--- src/rtl/axis_uart_pkg.sv ---
// Shared types and helpers for the AXI-Stream UART: TX/RX FSM states and the bit-period divider.
// Latency: none (types and elaboration-time constants only).
// Backpressure: none.
package axis_uart_pkg;

  typedef enum logic [1:0] {
    TX_IDLE,
    TX_START,
    TX_DATA,
    TX_STOP
  } tx_state_t;

  typedef enum logic [1:0] {
    RX_IDLE,
    RX_START,
    RX_DATA,
    RX_STOP
  } rx_state_t;

  // Clock cycles per UART bit. Integer division, so the real baud rate is
  // rounded up slightly when CLOCK is not an exact multiple of BAUD_RATE.
  function automatic int unsigned calc_div(input int unsigned clock_hz,
                                           input int unsigned baud);
    return clock_hz / baud;
  endfunction

endpackage

--- src/rtl/axis_if.sv ---
// Minimal byte-wide AXI-Stream channel: tdata/tvalid/tready with master and slave views.
// Latency: none (wires only).
// Backpressure: standard valid/ready; the transfer happens on a cycle where both are high.
interface axis_if;
  logic [7:0] tdata;
  logic       tvalid;
  logic       tready;

  modport master (output tdata, output tvalid, input tready);
  modport slave  (input tdata, input tvalid, output tready);
endinterface

--- src/rtl/uart_rx.sv ---
// UART receiver: synchronises the line, finds the start edge, samples 8N1 at bit centres.
// Latency: byte_vld_o pulses at the centre of the stop bit (about 9.5 bit periods plus 3 clocks after the line falls).
// Backpressure: none; the caller must take the one-cycle byte_vld_o pulse or lose it.
module uart_rx
  import axis_uart_pkg::*;
#(
  parameter int unsigned DIV = 868
) (
  input  logic       clk_i,
  input  logic       rst_i,
  input  logic       rx_i,
  output logic [7:0] byte_o,
  output logic       byte_vld_o
);

  localparam int unsigned   CW        = (DIV > 1) ? $clog2(DIV) : 1;
  localparam logic [CW-1:0] CNT_LAST  = CW'(DIV - 1);
  localparam logic [CW-1:0] HALF_LAST = CW'(DIV / 2 - 1);

  rx_state_t     state_q, state_d;
  logic [CW-1:0] cnt_q, cnt_d;
  logic [2:0]    bit_q, bit_d;
  logic [7:0]    shreg_q, shreg_d;
  logic          sync1_q, sync2_q, prev_q;
  logic          fall;

  // Falling edge seen on the synchronised line (prev_q is one cycle older than sync2_q).
  assign fall   = prev_q && !sync2_q;
  assign byte_o = shreg_q;

  // Two-flop synchronizer for the asynchronous line plus one history flop for edge detection.
  always_ff @(posedge clk_i) begin
    if (rst_i) begin
      sync1_q <= 1'b1;
      sync2_q <= 1'b1;
      prev_q  <= 1'b1;
    end else begin
      sync1_q <= rx_i;
      sync2_q <= sync1_q;
      prev_q  <= sync2_q;
    end
  end

  // State, sample counter, bit index and shift register.
  always_ff @(posedge clk_i) begin
    if (rst_i) begin
      state_q <= RX_IDLE;
      cnt_q   <= '0;
      bit_q   <= '0;
      shreg_q <= '0;
    end else begin
      state_q <= state_d;
      cnt_q   <= cnt_d;
      bit_q   <= bit_d;
      shreg_q <= shreg_d;
    end
  end

  // Half-bit check of the start bit, then full-bit steps to each data and stop bit centre.
  always_comb begin
    state_d    = state_q;
    cnt_d      = cnt_q;
    bit_d      = bit_q;
    shreg_d    = shreg_q;
    byte_vld_o = 1'b0;
    case (state_q)
      RX_IDLE: begin
        cnt_d = '0;
        if (fall) begin
          state_d = RX_START;
        end
      end
      RX_START: begin
        if (cnt_q == HALF_LAST) begin
          cnt_d = '0;
          bit_d = '0;
          // A line already back high at mid start bit is treated as a glitch.
          state_d = sync2_q ? RX_IDLE : RX_DATA;
        end else begin
          cnt_d = cnt_q + 1'b1;
        end
      end
      RX_DATA: begin
        if (cnt_q == CNT_LAST) begin
          cnt_d   = '0;
          shreg_d = {sync2_q, shreg_q[7:1]};
          if (bit_q == 3'd7) begin
            state_d = RX_STOP;
          end else begin
            bit_d = bit_q + 1'b1;
          end
        end else begin
          cnt_d = cnt_q + 1'b1;
        end
      end
      RX_STOP: begin
        if (cnt_q == CNT_LAST) begin
          cnt_d   = '0;
          state_d = RX_IDLE;
          // A low stop bit is a framing error; the byte is silently discarded.
          byte_vld_o = sync2_q;
        end else begin
          cnt_d = cnt_q + 1'b1;
        end
      end
      default: begin
        state_d = RX_IDLE;
      end
    endcase
  end

endmodule

--- src/rtl/uart_tx.sv ---
// UART transmitter: serialises one byte as 8N1, LSB first, DIV clocks per bit.
// Latency: start bit on the line the cycle after the accepting handshake; frame lasts 10*DIV cycles.
// Backpressure: tready_o is high only in IDLE, so a new byte is taken in the cycle after the stop bit.
module uart_tx
  import axis_uart_pkg::*;
#(
  parameter int unsigned DIV = 868
) (
  input  logic       clk_i,
  input  logic       rst_i,
  input  logic [7:0] tdata_i,
  input  logic       tvalid_i,
  output logic       tready_o,
  output logic       tx_o
);

  localparam int unsigned   CW       = (DIV > 1) ? $clog2(DIV) : 1;
  localparam logic [CW-1:0] CNT_LAST = CW'(DIV - 1);

  tx_state_t     state_q, state_d;
  logic [CW-1:0] cnt_q, cnt_d;
  logic [2:0]    bit_q, bit_d;
  logic [7:0]    shreg_q, shreg_d;
  logic          tx_q, tx_d;
  logic          bit_end;

  assign bit_end  = (cnt_q == CNT_LAST);
  // Ready is masked during reset so nothing is accepted while the FSM is being cleared.
  assign tready_o = (state_q == TX_IDLE) && !rst_i;
  assign tx_o     = tx_q;

  // State, bit-period counter, shift register and registered line level.
  always_ff @(posedge clk_i) begin
    if (rst_i) begin
      state_q <= TX_IDLE;
      cnt_q   <= '0;
      bit_q   <= '0;
      shreg_q <= '0;
      tx_q    <= 1'b1;
    end else begin
      state_q <= state_d;
      cnt_q   <= cnt_d;
      bit_q   <= bit_d;
      shreg_q <= shreg_d;
      tx_q    <= tx_d;
    end
  end

  // Frame sequencing: the line level for the next bit is registered one cycle ahead.
  always_comb begin
    state_d = state_q;
    cnt_d   = cnt_q;
    bit_d   = bit_q;
    shreg_d = shreg_q;
    tx_d    = tx_q;
    case (state_q)
      TX_IDLE: begin
        tx_d  = 1'b1;
        cnt_d = '0;
        if (tvalid_i && tready_o) begin
          shreg_d = tdata_i;
          bit_d   = '0;
          tx_d    = 1'b0;
          state_d = TX_START;
        end
      end
      TX_START: begin
        if (bit_end) begin
          cnt_d   = '0;
          tx_d    = shreg_q[0];
          state_d = TX_DATA;
        end else begin
          cnt_d = cnt_q + 1'b1;
        end
      end
      TX_DATA: begin
        if (bit_end) begin
          cnt_d = '0;
          if (bit_q == 3'd7) begin
            tx_d    = 1'b1;
            state_d = TX_STOP;
          end else begin
            bit_d   = bit_q + 1'b1;
            shreg_d = {1'b0, shreg_q[7:1]};
            tx_d    = shreg_q[1];
          end
        end else begin
          cnt_d = cnt_q + 1'b1;
        end
      end
      TX_STOP: begin
        if (bit_end) begin
          cnt_d   = '0;
          state_d = TX_IDLE;
        end else begin
          cnt_d = cnt_q + 1'b1;
        end
      end
      default: begin
        state_d = TX_IDLE;
      end
    endcase
  end

endmodule

--- src/rtl/axis_uart.sv ---
// AXI-Stream UART bridge: s_axis bytes go out on uart_tx, bytes from uart_rx come out on m_axis.
// Latency: TX start bit one cycle after s_axis handshake; RX byte visible one cycle after its stop-bit centre.
// Backpressure: s_axis stalls for a whole frame; m_axis holds one byte and drops newer bytes while it is full.
module axis_uart
  import axis_uart_pkg::*;
#(
  parameter int unsigned CLOCK     = 100_000_000,
  parameter int unsigned BAUD_RATE = 115_200
) (
  input  logic   aclk,
  input  logic   aresetn,
  input  logic   uart_rx,
  output logic   uart_tx,
  axis_if.master m_axis,
  axis_if.slave  s_axis
);

  // DIV must be at least 2 so the half-bit start check has a non-zero wait.
  localparam int unsigned DIV = calc_div(CLOCK, BAUD_RATE);

  logic [7:0] rx_byte;
  logic       rx_vld;
  logic [7:0] tdata_q, tdata_d;
  logic       tvalid_q, tvalid_d;
  logic       m_hs;

  uart_tx #(
    .DIV (DIV)
  ) u_tx (
    .clk_i    (aclk),
    .rst_i    (aresetn),
    .tdata_i  (s_axis.tdata),
    .tvalid_i (s_axis.tvalid),
    .tready_o (s_axis.tready),
    .tx_o     (uart_tx)
  );

  uart_rx #(
    .DIV (DIV)
  ) u_rx (
    .clk_i      (aclk),
    .rst_i      (aresetn),
    .rx_i       (uart_rx),
    .byte_o     (rx_byte),
    .byte_vld_o (rx_vld)
  );

  assign m_hs          = tvalid_q && m_axis.tready;
  assign m_axis.tdata  = tdata_q;
  assign m_axis.tvalid = tvalid_q;

  // One-entry output register.
  always_ff @(posedge aclk) begin
    if (aresetn) begin
      tdata_q  <= '0;
      tvalid_q <= 1'b0;
    end else begin
      tdata_q  <= tdata_d;
      tvalid_q <= tvalid_d;
    end
  end

  // Load a new byte when empty or draining this cycle; otherwise the new byte is an overrun and is lost.
  always_comb begin
    tdata_d  = tdata_q;
    tvalid_d = tvalid_q;
    if (rx_vld && (!tvalid_q || m_hs)) begin
      tdata_d  = rx_byte;
      tvalid_d = 1'b1;
    end else if (m_hs) begin
      tvalid_d = 1'b0;
    end
  end

endmodule

--- src/flat_wrapper.sv ---
// flat-port wrapper written by rule: the top's interface ports become plain ports
module axis_uart_flat import axis_uart_pkg::*;
#(
  parameter int unsigned CLOCK     = 100_000_000,
  parameter int unsigned BAUD_RATE = 115_200
)
  (aclk, aresetn, uart_rx, uart_tx, m_axis_tdata, m_axis_tvalid, m_axis_tready, s_axis_tdata, s_axis_tvalid, s_axis_tready);
  axis_if m_axis_i ();
  axis_if s_axis_i ();
  input  logic aclk;
  input  logic aresetn;
  input  logic uart_rx;
  output logic uart_tx;
  output wire logic [$bits(m_axis_i.tdata)-1:0] m_axis_tdata;
  output wire logic [$bits(m_axis_i.tvalid)-1:0] m_axis_tvalid;
  input wire logic [$bits(m_axis_i.tready)-1:0] m_axis_tready;
  input wire logic [$bits(s_axis_i.tdata)-1:0] s_axis_tdata;
  input wire logic [$bits(s_axis_i.tvalid)-1:0] s_axis_tvalid;
  output wire logic [$bits(s_axis_i.tready)-1:0] s_axis_tready;
  assign m_axis_tdata = m_axis_i.tdata;
  assign m_axis_tvalid = m_axis_i.tvalid;
  assign m_axis_i.tready = m_axis_tready;
  assign s_axis_i.tdata = s_axis_tdata;
  assign s_axis_i.tvalid = s_axis_tvalid;
  assign s_axis_tready = s_axis_i.tready;
  axis_uart #(.CLOCK(CLOCK), .BAUD_RATE(BAUD_RATE)) u_core (.aclk(aclk), .aresetn(aresetn), .uart_rx(uart_rx), .uart_tx(uart_tx), .m_axis(m_axis_i), .s_axis(s_axis_i));
endmodule
--- config.mk ---
export PLATFORM = asap7
export DESIGN_NAME = axis_uart_flat
export DESIGN_NICKNAME = d
export VERILOG_FILES = /design/src/rtl/axis_uart_pkg.sv /design/src/rtl/axis_if.sv /design/src/rtl/uart_rx.sv /design/src/rtl/uart_tx.sv /design/src/rtl/axis_uart.sv /design/src/flat_wrapper.sv
export SDC_FILE = /design/constraint.sdc
export NUM_CORES = 1
export LEC_CHECK = 0
export BUFFER_PORTS_ARGS = -buffer_cell BUFx2_ASAP7_75t_R
export CAP_MARGIN = 20
export CORE_ASPECT_RATIO = 1.1
export CORE_MARGIN = 0.5
export CORE_UTILIZATION = 40
export CORNER = TC
export DETAILED_ROUTE_END_ITERATION = 16
export MAX_ROUTING_LAYER = M5
export PLACE_DENSITY = 0.66
export SLEW_MARGIN = 20
export SYNTH_ARGS = -nofsm -noshare
export SYNTH_HDL_FRONTEND = slang
export SYNTH_SLANG_ARGS = --single-unit
export TNS_END_PERCENT = 100
--- constraint.sdc ---
# times in ps, capacitances in fF
create_clock -name aclk -period 285 [get_ports aclk]
set_input_delay 14.25 -clock aclk [delete_from_list [all_inputs] [get_ports aclk]]
set_output_delay 14.25 -clock aclk [all_outputs]
set_load 5 [all_outputs]
Word-level counts from Yosys, hierarchy flattened
Index checks and enable logic that the tools add are counted.
Storage, ports and cells
  latch bits: 0
  input port bits: 13
  word-level logic and storage cells: 103
  memories: 0
  bits in read-only memories: 0
  flip-flop bits (word level): 59
  memory bits (writable): 0
  output and inout port bits: 11
Cells by class
  equality and inequality tests: 23
  add/sub/neg operators: 4
  divide/modulo/power cells: 0
  reductions and logical operators: 23
  muxes and demuxes: 39
  order comparisons: 0
  bitwise gates (word level): 0
  $mul: 0
  shift-type cells: 0
Operators with widths (number)
  two-way mux 10 bit: 3
  one-hot mux 10 bit (3 select lines): 1
  two-way mux 8 bit: 3
  two-way mux 2 bit: 11
  != test 2 bit, second input constant: 11
  adder 10 x 1 -> 10 bit, second input constant: 2
  == test 10 bit, second input constant: 2
  one-hot mux 10 bit (2 select lines): 1
  two-way mux 3 bit: 6
  one-hot mux 2 bit (4 select lines): 2
  one-hot mux 8 bit (2 select lines): 1
  one-hot mux 3 bit (2 select lines): 2
  == test 10 x 9 -> 1 bit, second input constant: 1
  AND reduction 5 bit: 2
  == test 2 bit, second input constant: 4
  two-way mux 1 bit: 8
  AND reduction 4 bit: 2
  adder 3 x 1 -> 3 bit, second input constant: 2
  == test 3 bit, second input constant: 2
  nonzero test 2 bit: 3
  logical AND 1 bit: 5
  == test 2 x 1 -> 1 bit, second input constant: 2
  logical NOT 2 bit: 2
  logical NOT 1 bit: 3
  other kinds (8): 8

Longest topological paths before layout
Gate-level depths: netlist of the first run.
  word-level depth: 5
  mapped depth: 7
  depth with buffers taken out: 5

Cells and area by module
A second synthesis of the first run with hierarchy kept.
Unflattened totals
  cells, all modules: 325
  area, all modules: 44.032 um^2
By module, submodules not included
  uart_tx: cells each 147, sequential area each 6.998 um^2, area each 20.893 um^2, times used 1
  uart_rx: cells each 138, sequential area each 7.582 um^2, area each 17.904 um^2, times used 1
  axis_uart: cells each 40, sequential area each 2.624 um^2, area each 5.234 um^2, times used 1

Worst setup path after synthesis of the first run
No wires, ideal clock.
  path type: reg-to-reg
  start point: register u_core.u_tx.state_q[1]
  end point: register u_core.u_tx.bit_q[0]
  data required time: 264.3 ps
  data arrival time: 255.2 ps
  clock period less this slack: 275.9 ps
  library setup time: 20.7 ps
  path buffers: 2
  stages on the path, launching flop included: 8
  setup slack: 9.1 ps
  cells stage by stage: DFFHQNx1 BUFx3 INVx2 NAND2x1 AOI21x1 BUFx2 OR5x1 OAI21x1
On the way
  longest elaborated chain between the ends: 5
  elaborated cells on any way between the ends: 10
  those cells by class: eq/ne: 4; mux: 1; reduce/logical: 5
RTL lines
  from (decl): line uart_tx.sv:20  | tx_state_t state_q, state_d;
  from (signal assigned): line uart_tx.sv:41  | state_q <= state_d;
  logical NOT 2 bit: line uart_tx.sv:29, uart_tx.sv:56
  logical AND 1 bit: line uart_tx.sv:29  | assign tready_o = (state_q == TX_IDLE) && !rst_i;
  logical AND 1 bit: line uart_tx.sv:60  | if (tvalid_i && tready_o) begin
  != test 2 x 1 -> 1 bit (no line)
  AND reduction 4 bit (no line)
  to (signal assigned): line uart_tx.sv:43  | bit_q <= bit_d;
  to (decl): line uart_tx.sv:22  | logic [2:0] bit_q, bit_d;
Parallel ways exist; a longest one is shown, timed or not.
A chain may end at the register's enable or synchronous reset.

Worst setup path in the final report of the first run
  start point: register u_core.u_rx.cnt_q[1]
  end point: register u_core.u_rx.bit_q[1]
On the way
  longest elaborated chain between the ends: 3
  elaborated cells on any way between the ends: 5
  those cells by class: eq/ne: 4; reduce/logical: 1
RTL lines
  from (decl): line uart_rx.sv:21  | logic [CW-1:0] cnt_q, cnt_d;
  from (signal assigned): line uart_rx.sv:53  | cnt_q <= cnt_d;
  == test 10 bit or == test 10 x 9 -> 1 bit (tied branches): line uart_rx.sv:84, uart_rx.sv:74
  != test 2 bit (no line)
  AND reduction 4 bit (no line) (*)
  to (signal assigned): line uart_rx.sv:54  | bit_q <= bit_d;
  to (decl): line uart_rx.sv:22  | logic [2:0] bit_q, bit_d;
Mark *: on every way between the ends. The rest lies on a longest branch, timed or not.

==> flow_metrics.tcl, run 1 <==
set metrics [dict create \
    cts_num_sinks 59 \
    routed-wl-m3_um 294 \
    max_clock_freq_mhz 3680 \
    finClkSkew_ps 5.95 \
    post-route-min-period_ps 272 \
    drt_iter0_drc 137 \
    finalSetupViolCount 0 \
    crit_path_top_delay_cell "DFFHQNx1" \
    synth_comb_area_leader "simple AND/OR/NAND/NOR gates" \
    path_clk_slew_ps 32 \
    die_h_um 11.7 \
    fin_setup_tns_ps 0 \
    status "finished clean" \
    ys_warn_count 1 \
    start_util_pct 40.7 \
    seq_area_frac_synth_pct 41.5 \
    crit_fanout 11 \
    synth.avg_cell_area_um2 0.134 \
    grt-ovfl-total 0 \
    diodes 0 \
    clkLatencyLatePin_ps 64 \
    cp.arrival_ps 319 \
    syn_area_um2 41.5 \
    detail_route.wl_per_cell_um 1.42 \
    fill_cells 554 \
    synthDistinctLibCells 37 \
    place_area_um2 45.4 \
    area_growth_pct 17.4 \
    final_area_um2 48.7 \
    layout_commonest_cell "DFFHQNx1" \
    maxCapViolCount 0 \
    boundaryPins 24 \
    cts_max_level 3 \
    cts_buffers 9 \
    die_x_um 10.7 \
    ant_nets 0 \
    first_pass_iters 2 \
    drive_gt1_share_pct 39.3 \
    wl_m2_um 278 \
    tightest_slew_ps 95.2 \
    setup_slack_ps 13.4 \
    fin_util_pct 47.8 \
    cts_tree "built" \
    slew_violations 0 \
    grt_pass1_wl_um 1080 \
    synth-xor-area-share_pct 2.74 \
    synthAdderAreaFrac_pct 0 \
    rows 39 \
    first_global_vias 2656 \
    timing.hold.ws_ps 9.39 \
    route.detailed.drc 0 \
    critPathMaxStageDelay_ps 81 \
    synth-seq-cells 59 \
    ctsResizeCount 0 \
    syn_inst 309 \
    max-slew-margin-rel_pct 70.2 \
    num_vias 2709 \
    routabilityCongestion 0.576 \
    die_area_um2 125 \
    synthSimpleGateAreaFrac_pct 30.0 \
    routed_wl_um 627 \
    max-vdd-ir-drop_v 0.00453 \
    p_leak_nw 44.5 \
    synth_compound_area_share_pct 18.7 \
    finalCritPeriodShare_pct 95.3 \
    place_hpwl_um 433 \
    grt_max_degree 27 \
    final_cell_mix "59 x DFFHQNx1, 48 x BUFx2, 41 x NAND2x1" \
    wl_m4_um 37 \
    hold_violations 0 \
    cts-root-buf "BUFx2" \
    rsz0062_at_grt "no" \
    path_cells "NOR2x2 -> AND5x2 -> BUFx3 -> NAND3x1 -> OR2x2 -> AOI221x1" \
    fin_nets 372 \
    numPortBuffers 23 \
    cts_buffer_depth 2 \
    viasPerCell 6.13 \
    dp_slack_ps 17.0 \
    hold_class "in2reg" \
    critPathLaunchType "flop" \
    fp.coreArea_um2 102 \
    worst-setup-path-type "reg2reg" \
    p_per_area_nw_per_um2 10500 \
    syn_nets 322 \
    end_kind "flop" \
    grt_usage_pct 8.75 \
    cp.required_ps 333 \
]
## power by group
group | switching [mW] | leakage [nW] | internal [mW]
Clock | 0.0969 | 2.77 | 0.127
Combinational | 0.0172 | 28.8 | 0.0181
Sequential | 0.00348 | 13.0 | 0.248
## kinds of logic after synthesis
logic type	Yosys count
xor gates and xnor gates	7
DFF	59
AOI/OAI and AO/OA	62
buffers and inverters	50
and+or+nand+nor	131
## per-stage QoR
step,total power [mW],cells
final,0.511,442
after detailed placement,0.294,410
after global placement,0.294,410
after floorplan,0.288,309
after global routing,0.523,442
after CTS,0.514,442
## routing by layer
metal / GRT usage, % / part of all wire (%) / vias to the layer above
M1: - / - / 1159
M2: 15.7 / 44 / 1433
M3: 12.5 / 47 / 91
M4: 2.32 / 5.9 / 26
M5: 2.58 / 2.6 / 0
M6: - / 0 / 0
M7: - / 0 / -
## path summary, 6_finish.rpt
kind / from / slack, ps / end / depth (start not counted)
worst max-delay path: u_core.u_rx.cnt_q[1]$_SDFF_PP0_ / 13 / u_core.u_rx.bit_q[1]$_SDFFE_PP0P_ / 6
worst min-delay path: s_axis_tdata[1] / 9 / u_core.u_tx.shreg_q[1]$_SDFFE_PP0P_ / 5
worst max register to register: u_core.u_rx.cnt_q[1]$_SDFF_PP0_ / 13 / u_core.u_rx.bit_q[1]$_SDFFE_PP0P_ / 6
worst min register to register: u_core.u_rx.sync1_q$_SDFF_PP1_ / 46 / u_core.u_rx.sync2_q$_SDFF_PP1_ / 1
## sequential cells by signal, summed over array words and instances (netlist names), 2 cells and up
register,flops
u_core.u_rx.state_q,2
u_core.u_tx.state_q,2
u_core.m_axis.tdata,8
u_core.u_rx.bit_q,3
u_core.u_tx.shreg_q,8
u_core.u_rx.byte_o,8
u_core.u_rx.cnt_q,10
u_core.u_tx.bit_q,3
u_core.u_tx.cnt_q,10
## what timing repair did
item                                   in CTS  in global routing
setup buffers                               0                  0
hold buffers                               16                  0
endpoints found under the hold margin      12                  0
## cells in the mapped netlist (all sizes together)
cell type | count | area (um^2)
OA31 | 1 | 0.219
DFFHQN | 59 | 17.2
AO221 | 1 | 0.146
BUF | 16 | 1.41
OA21 | 19 | 1.94
AND2 | 11 | 0.962
AO32 | 1 | 0.117
AOI221 | 1 | 0.204
NOR2 | 13 | 1.20
OA211 | 18 | 2.10
AO21 | 1 | 0.0875
XNOR2 | 4 | 0.656
NOR3 | 1 | 0.160
AND3 | 25 | 2.20
INV | 34 | 1.52
OAI21 | 4 | 0.467
OR4 | 3 | 0.306
OR2 | 10 | 0.875
AND5 | 5 | 0.933
AOI211 | 10 | 1.75
AND4 | 8 | 0.831
XOR2 | 3 | 0.481
OR3 | 10 | 0.875
AOI21 | 5 | 0.583
NAND2 | 41 | 3.59
OAI22 | 1 | 0.146
NAND3 | 1 | 0.160
OR5 | 3 | 0.350
## worst max-delay path, delay by kind of cell, from the launching register on
kind | cells | cell delay [ps]
and+or+nand+nor | 4 | 133
AOI/OAI and AO/OA | 1 | 14
buffers and inverters | 1 | 26
DFF | 1 | 81
## final cells by class
type	count	area, um^2	area share (%)
clock buffers	13	1.85	3.80
clock inverters	3	0.248	0.509
inverters	34	1.52	3.12
multi-input cells	200	21.3	43.8
flip-flops and latches	59	17.2	35.4
well taps	78	2.27	4.67
repair buffers	55	4.24	8.72
Note: power is estimated with default switching activity, not from simulation.
==> run 2: changes to the inputs <==
--- a/config.mk
+++ b/config.mk
@@ -17,5 +17,7 @@
 export SLEW_MARGIN = 20
 export SYNTH_ARGS = -nofsm -noshare
 export SYNTH_HDL_FRONTEND = slang
+export SYNTH_HIERARCHICAL = 1
+export SYNTH_MINIMUM_KEEP_SIZE = 0
 export SYNTH_SLANG_ARGS = --single-unit
 export TNS_END_PERCENT = 100
==> run 2 against run 1 <==
  * Global-route usage grew 0.21 points
  * Non-clock buffer count grew 24
  * Routed wire length grew 15%
  * Clock power grew 20%
  * Maximum frequency shrank 0.54%
  * Total power grew 8.8%
  * Clock skew shrank 2.3 ps
  * First-iteration DRC count shrank 45%
  * Area after synthesis grew 6.2%
  * Synthesized cell count grew 5.2%
==> flow_metrics.tcl, run 2 <==
set metrics [dict create \
    wl_m2_um 315 \
    die_x_um 11.0 \
    synthFlopType "DFFHQNx1" \
    wl_m4_um 35 \
    routed_wl_um 723 \
    synth_top_area_cell "DFFHQNx1" \
    syn_inst 325 \
    reg2reg_from "u_core/u_rx/cnt_q[9]$_SDFF_PP0_" \
    synth_comb_area_leader "simple AND/OR/NAND/NOR gates" \
    synthAdderAreaFrac_pct 0 \
    ys_warn_count 35 \
    synthTopCellsByArea "DFFHQNx1 39%, NAND2x1 6.8%, AOI221x1 6.0%" \
    worst-setup-path-type "reg2reg" \
    grt_usage_pct 8.96 \
    synth_compound_area_share_pct 21.3 \
    fin_util_pct 49.7 \
    p_per_area_nw_per_um2 10400 \
    grt_pass1_wl_um 1220 \
    synthSimpleGateAreaFrac_pct 29.0 \
    cts-root-buf "BUFx4" \
    finalSetupViolCount 0 \
    ctsResizeCount 0 \
    critPathLaunchType "flop" \
    route.detailed.drc 0 \
    crit_fanout 15 \
    synthDistinctLibCells 40 \
    die_area_um2 132 \
    cts_tree "built" \
    place_hpwl_um 512 \
    detail_route.wl_per_cell_um 1.50 \
    first_pass_iters 3 \
    fin_nets 411 \
    hold_start "m_axis_tready" \
    finClkSkew_ps 3.65 \
    routabilityCongestion 0.577 \
    start_util_pct 41.0 \
    status "finished clean" \
    diodes 0 \
    boundaryPins 24 \
    yosysTopAreaCellShare_pct 39.1 \
    async_flop_share_pct 0 \
    cts_buffer_depth 2 \
    synth-xor-area-share_pct 1.49 \
    layout_commonest_cell "DFFHQNx1" \
    path_clk_slew_ps 21 \
    max-vdd-ir-drop_v 0.00462 \
    ant_nets 0 \
    cp.required_ps 334 \
    end_kind "flop" \
    cp.arrival_ps 322 \
    routed-wl-m3_um 362 \
    cts_max_level 3 \
    synth-seq-cells 59 \
    area_growth_pct 21.2 \
    grt_max_degree 17 \
    p_leak_nw 51.3 \
    clkLatencyLatePin_ps 61 \
    final_area_um2 53.4 \
    fp.coreArea_um2 107 \
    drt_iter0_drc 76 \
    post-route-min-period_ps 273 \
    finalCritPeriodShare_pct 95.8 \
    drive_gt1_share_pct 39.7 \
    reg_top3 "u_core/u_rx/cnt_q: 10 flops, u_core/u_tx/cnt_q: 10 flops" \
    r2r_slack_ps 12 \
    hold_violations 0 \
    num_vias 3013 \
    first_global_vias 2929 \
    tightest_slew_ps 94.2 \
    cts_num_sinks 59 \
    grt-ovfl-total 0 \
    max-slew-margin-rel_pct 70.5 \
    rows 40 \
    hold_class "in2reg" \
    final_cell_mix "59 x DFFHQNx1, 50 x BUFx2, 46 x INVx1" \
    syn_nets 338 \
    fin_setup_tns_ps 0 \
    syn_area_um2 44.0 \
    place_area_um2 48.3 \
    seq_area_frac_synth_pct 39.1 \
    synth.avg_cell_area_um2 0.135 \
    slew_violations 0 \
    max_clock_freq_mhz 3660 \
    synth_most_common_cell "DFFHQNx1" \
    rsz0062_at_grt "no" \
    die_h_um 12.0 \
    numPortBuffers 23 \
    maxCapViolCount 0 \
    critPathLaunch "u_core/u_rx/cnt_q[9]$_SDFF_PP0_" \
    synthTopCellsByCount "59 x DFFHQNx1, 47 x INVx1, 34 x NAND2x1" \
    cts_buffers 9 \
    viasPerCell 6.24 \
]
[run 2: changes by cell type after synthesis, moves of 4 or more]
cell / previous run / this run
AO21x1: 1 / 5
NAND2x1: 41 / 34
AND3x1: 24 / 29
OA21x2: 19 / 7
INVx1: 32 / 47
AOI221x1: 1 / 13
AOI211x1: 10 / 0
BUFx2: 11 / 6
OA31x2: 1 / 5
OR2x2: 10 / 6
NOR3x1: 1 / 5
[run 2: path summary, 6_finish.rpt]
kind | endpoint | depth (start not counted)
max reg2reg | u_core/m_axis.tdata[6]$_SDFFE_PP0P_ | 9
max | u_core/m_axis.tdata[6]$_SDFFE_PP0P_ | 9
min reg2reg | u_core/u_rx/sync2_q$_SDFF_PP1_ | 1
min | u_core/m_axis.tvalid$_SDFFE_PP0P_ | 4
[run 2: metal layers]
layer | track usage, % | share of wire (%)
M7 | - | 0
M6 | - | 0
M5 | 1.45 | 1.2
M4 | 2.66 | 4.8
M3 | 13.8 | 50
M2 | 15.7 | 44
[run 2: stage by stage]
| step | std cells | hold WS, ps | total power, mW | setup WS, ps |
|---|---|---|---|---|
| 4_1_cts | 476 | 2.00 | 0.557 | 3.42 |
| 3_3_place_gp | 435 | 41.0 | 0.289 | 14.8 |
| 6_report | 483 | 3.26 | 0.555 | 11.9 |
| 2_1_floorplan | 325 | 8.96 | 0.281 | -14.8 |
| 5_1_grt | 483 | 1.22 | 0.566 | 2.70 |
| 3_5_place_dp | 435 | 40.8 | 0.289 | 11.3 |
[run 2: cells by family after synthesis]
family / Yosys count
simple gates: 131
xor+xnor: 4
flops: 59
compound gates: 66
buf+inv: 65
[run 2: timing repair]
item	in CTS	in global routing
hold buffers	25	0
hold endpoints to repair	11	0
setup endpoints to repair	0	7
setup buffers	0	7
[run 2: cell type report]
type / instances / area, um^2
fillers: 524 / 53.9
repair buffers: 79 / 6.33
inverters: 48 / 2.13
well taps: 80 / 2.33
multi-input cells: 201 / 22.8
flip-flops and latches: 59 / 17.2
clock buffers: 16 / 2.55
[run 2: critical path, stage by stage (launching register included)]
cell and delay, ps:
DFFHQNx1 56, INVx1 18, AND5x2 44, NAND2x1 13, OR4x1 37, INVx2 13, OAI21x1 13, BUFx6f 26
NAND2x1 12, OA211x2 27
[run 2: power breakdown]
group	internal, mW	total, mW	leakage, nW	switching (mW)
logic	0.0166	0.0347	34.8	0.0180
registers	0.249	0.252	13.0	0.00300
clock network	0.177	0.269	3.56	0.0923
